[config.mk]
export PLATFORM = asap7
export DESIGN_NAME = id_hazard_ctrl
export DESIGN_NICKNAME = d
export VERILOG_FILES = /design/src/rtl/id_hazard_ctrl_pkg.sv /design/src/rtl/id_hazard_ctrl_load_use_detect.sv /design/src/rtl/id_hazard_ctrl.sv
export SDC_FILE = /design/constraint.sdc
export NUM_CORES = 1
export LEC_CHECK = 0
export BUFFER_PORTS_ARGS = -buffer_cell BUFx2_ASAP7_75t_R
export CAP_MARGIN = 15
export CELL_PAD_IN_SITES_DETAIL_PLACEMENT = 2
export CELL_PAD_IN_SITES_GLOBAL_PLACEMENT = 2
export CORE_MARGIN = 2
export CORE_UTILIZATION = 35
export CORNER = BC
export DETAILED_ROUTE_END_ITERATION = 10
export GPL_ROUTABILITY_DRIVEN = 0
export PLACE_DENSITY = 0.86
export SLEW_MARGIN = 30
export SYNTH_ARGS = -nofsm -noshare
export SYNTH_HDL_FRONTEND = slang
export SYNTH_SLANG_ARGS = --single-unit
[constraint.sdc]
# times in ps, capacitances in fF
create_clock -name clk -period 410 [get_ports clk]
set_clock_uncertainty 5 [all_clocks]
set_input_delay 20.5 -clock clk [delete_from_list [all_inputs] [get_ports clk]]
set_output_delay 20.5 -clock clk [all_outputs]
set_load 5 [all_outputs]
[src/rtl/id_hazard_ctrl_pkg.sv]
// Shared MIPS opcode/funct encodings, FSM state encoding and the ID-stage control bundle.
package id_hazard_ctrl_pkg;

  localparam logic [5:0] OP_RTYPE = 6'h00;
  localparam logic [5:0] OP_J     = 6'h02;
  localparam logic [5:0] OP_JAL   = 6'h03;
  localparam logic [5:0] OP_BEQ   = 6'h04;
  localparam logic [5:0] OP_BNE   = 6'h05;
  localparam logic [5:0] OP_LUI   = 6'h0F;
  localparam logic [5:0] OP_SW    = 6'h2B;

  localparam logic [5:0] FN_SLL = 6'h00;
  localparam logic [5:0] FN_SRL = 6'h02;
  localparam logic [5:0] FN_SRA = 6'h03;

  typedef enum logic [1:0] {
    ST_RUN      = 2'd0,
    ST_LU_STALL = 2'd1,
    ST_HALTED   = 2'd2,
    ST_STEP     = 2'd3
  } state_t;

  typedef struct packed {
    logic pc_write;
    logic if_id_write;
    logic if_id_flush;
    logic id_ex_bubble;
  } ctrl_t;

  localparam ctrl_t CTRL_IDLE   = '{pc_write: 1'b0, if_id_write: 1'b0, if_id_flush: 1'b0, id_ex_bubble: 1'b0};
  localparam ctrl_t CTRL_RUN    = '{pc_write: 1'b1, if_id_write: 1'b1, if_id_flush: 1'b0, id_ex_bubble: 1'b0};
  localparam ctrl_t CTRL_FLUSH  = '{pc_write: 1'b1, if_id_write: 1'b1, if_id_flush: 1'b1, id_ex_bubble: 1'b0};
  localparam ctrl_t CTRL_FREEZE = '{pc_write: 1'b0, if_id_write: 1'b0, if_id_flush: 1'b0, id_ex_bubble: 1'b1};

endpackage

[src/rtl/id_hazard_ctrl_load_use_detect.sv]
// Combinational load-use detect: decodes which source registers the ID instruction reads
// and compares them with the destination of a load sitting in EX.
module id_hazard_ctrl_load_use_detect
  import id_hazard_ctrl_pkg::*;
(
  input  logic [31:0] instruction,
  input  logic        ex_mem_read,
  input  logic [4:0]  ex_rt,
  output logic        hazard
);

  logic [5:0] opcode;
  logic [5:0] funct;
  logic [4:0] rs;
  logic [4:0] rt;
  logic       uses_rs;
  logic       uses_rt;
  logic       unused_fields;

  assign opcode        = instruction[31:26];
  assign rs            = instruction[25:21];
  assign rt            = instruction[20:16];
  assign funct         = instruction[5:0];
  assign unused_fields = ^instruction[15:6];

  // Shifts by immediate take their operand from rt, not rs.
  assign uses_rs = !((opcode == OP_J) || (opcode == OP_JAL) || (opcode == OP_LUI) ||
                     ((opcode == OP_RTYPE) &&
                      ((funct == FN_SLL) || (funct == FN_SRL) || (funct == FN_SRA))));

  assign uses_rt = (opcode == OP_RTYPE) || (opcode == OP_BEQ) ||
                   (opcode == OP_BNE) || (opcode == OP_SW);

  assign hazard = ex_mem_read && (ex_rt != 5'd0) &&
                  ((uses_rs && (rs == ex_rt)) || (uses_rt && (rt == ex_rt)));

endmodule

[src/rtl/id_hazard_ctrl.sv]
// ID-stage sequencing: load-use stalls, taken-branch flush, debug halt/single-step, stall perf count.
// Control outputs are combinational on state and inputs; all outputs are held low while reset is low.
module id_hazard_ctrl
  import id_hazard_ctrl_pkg::*;
#(
  parameter int LOAD_USE_STALLS = 1,
  parameter int CNT_W           = 32
) (
  input  logic             clk,
  input  logic             reset,
  input  logic [31:0]      i_instruction,
  input  logic             i_ex_mem_read,
  input  logic [4:0]       i_ex_rt,
  input  logic             i_branch_taken,
  input  logic             i_halt,
  input  logic             i_step,
  output logic             o_pc_write,
  output logic             o_if_id_write,
  output logic             o_if_id_flush,
  output logic             o_id_ex_bubble,
  output logic [1:0]       o_state,
  output logic [CNT_W-1:0] o_stall_count
);

  localparam logic [1:0] LU_INIT = 2'(LOAD_USE_STALLS - 1);

  state_t           state;
  state_t           state_nxt;
  logic [1:0]       lu_cnt;
  logic [1:0]       lu_cnt_nxt;
  logic             step_q;
  logic             step_rise;
  logic             hazard;
  ctrl_t            ctrl;
  logic [CNT_W-1:0] stall_count;

  id_hazard_ctrl_load_use_detect u_detect (
    .instruction (i_instruction),
    .ex_mem_read (i_ex_mem_read),
    .ex_rt       (i_ex_rt),
    .hazard      (hazard)
  );

  assign step_rise = i_step && !step_q;

  always_ff @(posedge clk) begin
    if (!reset) begin
      state  <= ST_RUN;
      lu_cnt <= 2'd0;
      step_q <= 1'b0;
    end else begin
      state  <= state_nxt;
      lu_cnt <= lu_cnt_nxt;
      step_q <= i_step;
    end
  end

  always_comb begin
    state_nxt  = state;
    lu_cnt_nxt = lu_cnt;
    ctrl       = CTRL_RUN;
    case (state)
      ST_RUN, ST_STEP: begin
        // A hazard beats a taken branch: the branch re-resolves once the load data is ready.
        // A step cycle executes even with halt still asserted.
        if (hazard)                              ctrl = CTRL_FREEZE;
        else if (i_branch_taken)                 ctrl = CTRL_FLUSH;
        else if (i_halt && (state == ST_RUN))    ctrl = CTRL_FREEZE;

        if (hazard && (LOAD_USE_STALLS > 1)) begin
          state_nxt  = ST_LU_STALL;
          lu_cnt_nxt = LU_INIT;
        end else if (state == ST_STEP) begin
          state_nxt = i_halt ? ST_HALTED : ST_RUN;
        end else if (!hazard && !i_branch_taken && i_halt) begin
          state_nxt = ST_HALTED;
        end
      end
      ST_LU_STALL: begin
        ctrl       = CTRL_FREEZE;
        lu_cnt_nxt = lu_cnt - 2'd1;
        if (lu_cnt == 2'd1) state_nxt = i_halt ? ST_HALTED : ST_RUN;
      end
      ST_HALTED: begin
        ctrl = CTRL_FREEZE;
        if (!i_halt)        state_nxt = ST_RUN;
        else if (step_rise) state_nxt = ST_STEP;
      end
      default: state_nxt = ST_RUN;
    endcase
    if (!reset) ctrl = CTRL_IDLE;
  end

  always_ff @(posedge clk) begin
    if (!reset) begin
      stall_count <= '0;
    end else if (!ctrl.pc_write && (state != ST_HALTED) && (stall_count != '1)) begin
      stall_count <= stall_count + CNT_W'(1);
    end
  end

  assign o_pc_write     = ctrl.pc_write;
  assign o_if_id_write  = ctrl.if_id_write;
  assign o_if_id_flush  = ctrl.if_id_flush;
  assign o_id_ex_bubble = ctrl.id_ex_bubble;
  assign o_state        = state;
  assign o_stall_count  = stall_count;

endmodule

==> flow_summary.yaml, run 1 <==
cts:
  cts_tree: "done"
  cts_sinks: 37
  postCtsSetupRepairBufs: 0
  h-tree-depth: 2
  clock_latency_ps: 39
  cts.clk_slew.worst_paths_ps: 25
  clockRootBuffer: "BUFx2"
  cts_inserted_buffers: 5
  cts_max_path_buffers: 2
floorplanning:
  die_w_um: 13.9
  fp.coreArea_um2: 95.5
  ioPinCount: 81
  chipHeight_um: 13.9
  fp-row-count: 36
  start_util_pct: 36.0
  die-area_um2: 193
cells_and_area:
  fin_nets: 394
  n_fill_cell: 655
  n_antenna_cell: 0
  drive_gt1_share_pct: 36.0
  final_area_um2: 41.2
  area_growth_pct: 19.9
timing:
  setup_tns_ps: 0
  slew_viol_final: 0
  max_freq_ghz: 3.07
  relSlewSlack_pct: 62.1
  hold_violations: 0
  final.setup.worst_slack_ps: 84.6
  tightestPinTransition_ps: 121
  setup_violations: 0
  rsz0062_at_grt: "no"
  holdWs_ps: 12.6
  period_minus_slack_ps: 325
  period_share_pct: 79.4
setup_path:
  r2r_start: "o_stall_count[1]"
  crit_type: "reg2reg"
  worstPathMaxFanout: 22
  crit_required_ps: 432
  ff2ff_path_depth: 8
  crit_arrival_ps: 347
  regToRegEndpoint: "o_stall_count[21]"
  worst_setup_path_start_kind: "flop"
  cp-end-kind: "flop"
  r2r_setup_slack_ps: 85
placed_design:
  place_area_um2: 40.4
  hpwl_um: 697
  place_ws_ps: 88.9
  io_buffers: 70
global_route:
  grt_pass1_wl_mm: 1.45
  track_usage_pct: 5.67
  grt_max_degree: 33
  grt_pass1_vias: 2894
  overflow: 0
detailed_routing:
  post_drt_wl_per_cell_um: 2.16
  drt_wl_total_um: 913
  first_pass_iters: 4
  viasPerCell: 6.70
  vias: 2828
  drc: 0
  drtAntennaViolNets: 0
  drtIter0Drc: 54
hold_path:
  timing.hold.worst.start: "i_halt"
  whs_endpoint: "o_state[1]"
  hold_path_class: "in2reg"
  whs_path_depth: 3
synthesis:
  synth_area_leaders: "DFFHQNx1, OR3x1, OR4x1"
  synth_area_leader_cell: "DFFHQNx1"
  synth_cells: 284
  syn_avg_cell_area_um2: 0.121
  async_flop_share_pct: 0
  yosysSeqAreaShare_pct: 31.4
  yosysMostFrequentCell: "INVx1"
  synth_fa_ha_area_share_pct: 0
  yosysUniqueCellTypes: 28
  synth-main-ff-cell: "DFFHQNx1"
  ys_seq_elements: 37
  synth_top_cell_area_share_pct: 31.4
  synth_common_cells: "INVx1, DFFHQNx1, OR3x1"
  synth_comb_area_leader: "simple AND/OR/NAND/NOR gates"
  synthXorXnorAreaFrac_pct: 5.60
  synth-compound-area-share_pct: 23.2
  syn-num-nets: 327
  syn-cell-area_um2: 34.4
  yosysWarnings: 1
  synth-simple-area-share_pct: 29.5
pwr:
  power_mw: 0.273
  cellPowerDensity_nw_per_um2: 6610
  p_leak_nw: 24.7
  peakVddDrop_mv: 1.92
run_status:
  outcome: "finished, final reports clean"
job:
  max_cap_viol_count: 0
layer usage:
layer	part of all wire [%]	wire length (um)	track usage, %	up-vias
M1	-	-	-	1132
M7	0	0	0	-
M4	12	111	3.98	35
M3	47	433	11.5	134
M2	38	344	10.8	1527
M5	2.6	24	1.33	0
M6	0	0	0	0
state kept, by name, indices dropped and copies added (netlist names):
register       cells
o_stall_count     32
lu_cnt             2
o_state            2
step_q             1
cell families after synthesis:
family	after synthesis
flops	37
buf+inv	63
xor+xnor	12
compound gates	67
simple gates	105
final cells by class:
| type | instances | area (um^2) | area share, % |
|---|---|---|---|
| Clock buffer | 6 | 0.598 | 1.45 |
| Inverter | 46 | 2.01 | 4.88 |
| Multi-Input combinational cell | 184 | 20.0 | 48.6 |
| Sequential cell | 37 | 10.8 | 26.2 |
| Tap cell | 72 | 2.10 | 5.09 |
| Timing Repair Buffer | 77 | 5.67 | 13.8 |
metrics by stage:
step,utilization (%),std cells
floorplan,-,284
global placement,42.3,413
detailed placement,42.3,413
CTS,43.1,422
global route,43.1,422
finish,43.1,422
worst max path at each step:
stage / endpoint / depth (start not counted) / startpoint
finish: o_stall_count[21] / 8 / o_stall_count[1]
global route: o_stall_count[21] / 8 / o_stall_count[1]
CTS: o_stall_count[21] / 8 / o_stall_count[1]
detailed placement: o_stall_count[27] / 8 / o_stall_count[1]
global placement: o_stall_count[27] / 8 / o_stall_count[1]
floorplan: o_stall_count[11] / 11 / o_stall_count[1]
worst max-delay path: stages, from the launching register on:
cell and delay [ps]:
DFFHQNx1 51, OR4x2 45, OR5x1 51, OR4x1 52
OAI21x1 20, BUFx3 30, NOR2x1 20, AO21x1 20
AOI21x1 8
repair_timing:
item | 4_1_cts | 5_1_grt
resized for setup | 0 | 0
hold buffers | 3 | 0
endpoints found under the hold margin | 2 | 0
power by group:
part,total (mW),switching [mW],internal [mW],leakage [nW]
logic,0.0542,0.0306,0.0236,18.2
registers,0.140,0.00251,0.138,6.09
clock network,0.0782,0.0451,0.0330,0.446
total,0.273,0.0782,0.194,24.7
cells in the final DEF (no fill, tap or decap), drive strengths merged:
cell type / count
AO32: 1
OR3: 26
AND5: 7
NOR3: 3
OR4: 22
BUF: 83
AO21: 17
DFFHQN: 37
OR5: 6
AOI21: 14
AND3: 8
AO31: 5
AND2: 7
XNOR2: 2
OAI21: 11
NAND2: 9
NOR2: 13
AND4: 2
OA211: 11
AOI211: 2
OR2: 2
XOR2: 10
INV: 46
OA21: 5
OAI22: 1
(Power assumes the default switching activity.)
==> run 2: changes to the inputs <==
Settings changed: CORE_UTILIZATION 35 to 29, PLACE_DENSITY 0.86 to 0.76.
Clock period 410 ps to 290 ps, I/O delays scaled along.
==> flow_summary.yaml, run 2 (synthesis results as in run 1) <==
setup_path:
  slowest_delay_ps: 52
  worstPathMaxFanout: 21
  worst_setup_path_start_kind: "flop"
  crit_required_ps: 271
  cp_slowest_cell: "DFFHQNx1"
  crit_type: "reg2out"
  crit_arrival_ps: 257
  cp_cell_sequence: "OA211x2 > AO21x1 > NAND2x1 > AO21x1 > INVx1 > BUFx6f > BUFx2"
  crit_top_cell: "AO21x1"
  cp-end-kind: "output port"
cts:
  h-tree-depth: 2
  cts_max_path_buffers: 2
  postCtsSetupRepairBufs: 0
  cts_inserted_buffers: 5
  clock_latency_ps: 43
  cts_hold_buf: 3
  cts_tree: "done"
  clockRootBuffer: "BUFx4"
  cts.clk_slew.worst_paths_ps: 20
  cts_sinks: 37
  cts-resized-gates: 0
detailed_routing:
  drtAntennaViolNets: 0
  drtIter0Drc: 55
  vias: 2791
  m4_length_um: 133
  viasPerCell: 6.33
  wl_m3_um: 396
  post_drt_wl_per_cell_um: 2.09
  drc: 0
  wl_m2_um: 377
  first_pass_iters: 2
  drt_wl_total_um: 923
run_status:
  outcome: "finished, final reports clean"
timing:
  setup_tns_ps: 0
  period_share_pct: 95.2
  rsz0062_at_grt: "no"
  max_freq_ghz: 3.62
  holdWs_ps: 1.11
  setup_violations: 0
  tightestPinTransition_ps: 88.3
  hold_violations: 0
  slew_viol_final: 0
  period_minus_slack_ps: 276
  relSlewSlack_pct: 72.4
cells_and_area:
  largest_reg_flops: 32
  n_antenna_cell: 0
  drive_gt1_share_pct: 38.3
  final_cell_mix: "BUFx2, INVx1, DFFHQNx1"
  mostFrequentLayoutCell: "BUFx2"
  fin_nets: 405
  fin_util_pct: 37.6
  area_growth_pct: 24.3
pwr:
  peakVddDrop_mv: 2.76
  cellPowerDensity_nw_per_um2: 9660
  p_leak_nw: 26.3
floorplanning:
  fp-row-count: 39
  die-area_um2: 222
  start_util_pct: 30.2
  chipHeight_um: 14.9
  die_w_um: 14.9
  fp.coreArea_um2: 114
  ioPinCount: 81
global_route:
  grt_pass1_vias: 2866
  overflow: 0
  grt_max_degree: 32
  track_usage_pct: 4.93
  grt_pass1_wl_mm: 1.46
hold_path:
  hold_path_class: "in2reg"
placed_design:
  hpwl_um: 731
  io_buffers: 70
job:
  max_cap_viol_count: 0
-- run 2: critical path: cells and delay by family, from the launching register on --
kind	cells	cell delay (ps)
compound gates	3	71
buf+inv	3	75
simple gates	1	9
flops	1	52
-- run 2: final cells by class --
class                      instances  area, um^2
inverter                          46        2.01
tap                               78        2.27
clock buffer                       7       0.744
timing repair buffer              88        6.74
multi-input combinational        184        20.0
fill                             717        71.0
clock inverter                     1       0.117
sequential                        37        10.8
-- run 2: worst paths after layout --
path,startpoint,to,slack [ps],depth (start not counted)
hold reg to reg,o_stall_count[26],o_stall_count[26],35,1
setup / recovery,o_state[1],o_pc_write,14,7
hold / removal,i_branch_taken,o_state[1],1,4
setup reg to reg,o_stall_count[4],o_stall_count[29],19,7
-- run 2: where the power goes --
| part | total [mW] | leakage [nW] | internal [mW] | switching, mW |
|---|---|---|---|---|
| registers | 0.198 | 6.09 | 0.195 | 0.00278 |
| clock network | 0.134 | 0.652 | 0.0613 | 0.0727 |
| logic | 0.0808 | 19.6 | 0.0362 | 0.0446 |
-- run 2: per-layer routing --
layer | vias up | share of wire (%) | GRT usage (%)
M1 | 1156 | - | -
M2 | 1476 | 41 | 10.5
M3 | 130 | 43 | 8.78
M4 | 29 | 14 | 4.17
M5 | 0 | 1.7 | 0.893
M6 | 0 | 0 | 0
M7 | - | 0 | 0
-- run 2: stage by stage --
stage                     instance area [um^2]  setup WS [ps]  power, mW  std cells
after floorplan                           34.4           3.85      0.262        284
after global placement                    41.6           24.2      0.285        429
after detailed placement                  41.6           20.6      0.286        429
after CTS                                 42.6           15.9      0.416        440
after global routing                      42.7           4.97      0.425        441
final                                     42.7           13.8      0.413        441
==> run 3: changes to the inputs <==
Clock period 290 ps to 230 ps, I/O delays scaled along.
==> flow_summary.yaml, run 3 (synthesis results as in run 1) <==
cells_and_area:
  drive_gt1_share_pct: 50.2
  n_antenna_cell: 0
  largest_reg_flops: 32
  fin_util_pct: 44.3
  area_growth_pct: 46.7
  stdcell_count: 510
  final_area_um2: 50.4
  fin_nets: 474
  mostFrequentLayoutCell: "BUFx2"
  final_cell_mix: "BUFx2, BUFx3, INVx1"
floorplanning:
  die_w_um: 14.9
  start_util_pct: 30.2
  fp.coreArea_um2: 114
  fp-row-count: 39
  ioPinCount: 81
  die-area_um2: 222
  chipHeight_um: 14.9
detailed_routing:
  drtAntennaViolNets: 0
  drc: 0
  first_pass_iters: 4
  drtIter0Drc: 60
  drt_wl_total_mm: 1.09
  post_drt_wl_per_cell_um: 2.13
  vias: 3248
  viasPerCell: 6.37
global_route:
  grt_pass1_vias: 3322
  overflow: 0
  grt_max_degree: 32
  track_usage_pct: 5.74
  grt_pass1_wl_mm: 1.69
pwr:
  p_leak_nw: 36.2
  peakVddDrop_mv: 4.60
  cellPowerDensity_nw_per_um2: 11400
  power_mw: 0.573
setup_path:
  cp-end-kind: "flop"
  crit_arrival_ps: 274
  crit_type: "reg2reg"
  worstPathMaxFanout: 7
  crit_required_ps: 258
  worst_setup_path_start_kind: "flop"
cts:
  cts_tree: "done"
  cts_max_path_buffers: 2
  h-tree-depth: 2
  clockRootBuffer: "BUFx4"
  cts_inserted_buffers: 5
  cts.clk_slew.worst_paths_ps: 18
  cts_sinks: 37
  clock_latency_ps: 42
job:
  max_cap_viol_count: 0
timing:
  setup_tns_ps: -352
  period_share_pct: 107
  setup_violations: 32
  tightestPinTransition_ps: 64.1
  rsz0062_at_grt: "yes"
  hold_violations: 0
  period_minus_slack_ps: 246
  final.setup.worst_slack_ps: -16.1
  relSlewSlack_pct: 80.0
  slew_viol_final: 0
  max_freq_ghz: 4.06
hold_path:
  hold_path_class: "in2reg"
placed_design:
  place_area_um2: 46.4
  io_buffers: 70
  place_inst: 481
  hpwl_um: 836
run_status:
  outcome: "finished with violations"
  violations: "negative setup slack"
## run 3: cell count changes in the layout (fill, tap and decap cells not counted), moves of 2 or more
| cell | change |
|---|---|
| BUFx6f | +7 |
| BUFx3 | +57 |
| BUFx12f | +3 |
| NOR2x2 | +2 |
| INVx2 | +2 |
| INVx1 | -2 |
| AND5x2 | +2 |
| NOR2x1 | -2 |
| AND5x1 | -2 |
## run 3: where the power goes
| group | internal [mW] | switching (mW) | total, mW |
|---|---|---|---|
| registers | 0.246 | 0.00193 | 0.248 |
| logic | 0.0728 | 0.0672 | 0.140 |
| clock network | 0.0953 | 0.0901 | 0.185 |
## run 3: final timing paths
path         slack (ps)                end  cells after the start         startpoint
max                 -16  o_stall_count[13]                      9   o_stall_count[3]
min                   8  o_stall_count[20]                      3              reset
max reg2reg         -16  o_stall_count[13]                      9   o_stall_count[3]
min reg2reg          35  o_stall_count[31]                      1  o_stall_count[31]
## run 3: cell type report
class / instances / area, um^2
sequential: 37 / 10.8
fill: 772 / 63.3
timing repair buffer: 156 / 13.6
inverter: 46 / 2.04
multi-input combinational: 185 / 20.7
clock buffer: 7 / 0.860
clock inverter: 1 / 0.102
tap: 78 / 2.27
## run 3: timing repair
item / 4_1_cts / 5_1_grt
pin swaps: 21 / 17
gates cloned: 1 / 0
hold buffers: 6 / 0
endpoints found under the setup margin: 33 / 34
gates resized for setup: 14 / 11
setup buffers: 7 / 7
hold endpoints to repair: 2 / 0
## run 3: through the flow
| step | hold slack (ps) | worst slack, ps |
|---|---|---|
| floorplan | 8.65 | -54.9 |
| global placement | 21.8 | -14.2 |
| detailed placement | 21.8 | -19.8 |
| CTS | 8.41 | -13.9 |
| global route | 8.91 | -21.8 |
| finish | 7.81 | -16.1 |
## run 3: critical path, cell delays in order (launching register included)
cell and delay [ps]:
DFFHQNx1 40, OR4x2 34, OR5x1 36, OR4x1 32, OAI21x1 19, BUFx6f 19
BUFx12f 14, NOR2x1 8, AO21x1 18, AOI21x1 10
## run 3: routing by layer
layer,vias up,wire length [um],track usage [%]
M4,25,129,4.09
M2,1792,403,10.8
M7,-,0,0
M6,0,0,0
M1,1296,-,-
M5,0,19,1.07
M3,135,535,11.9
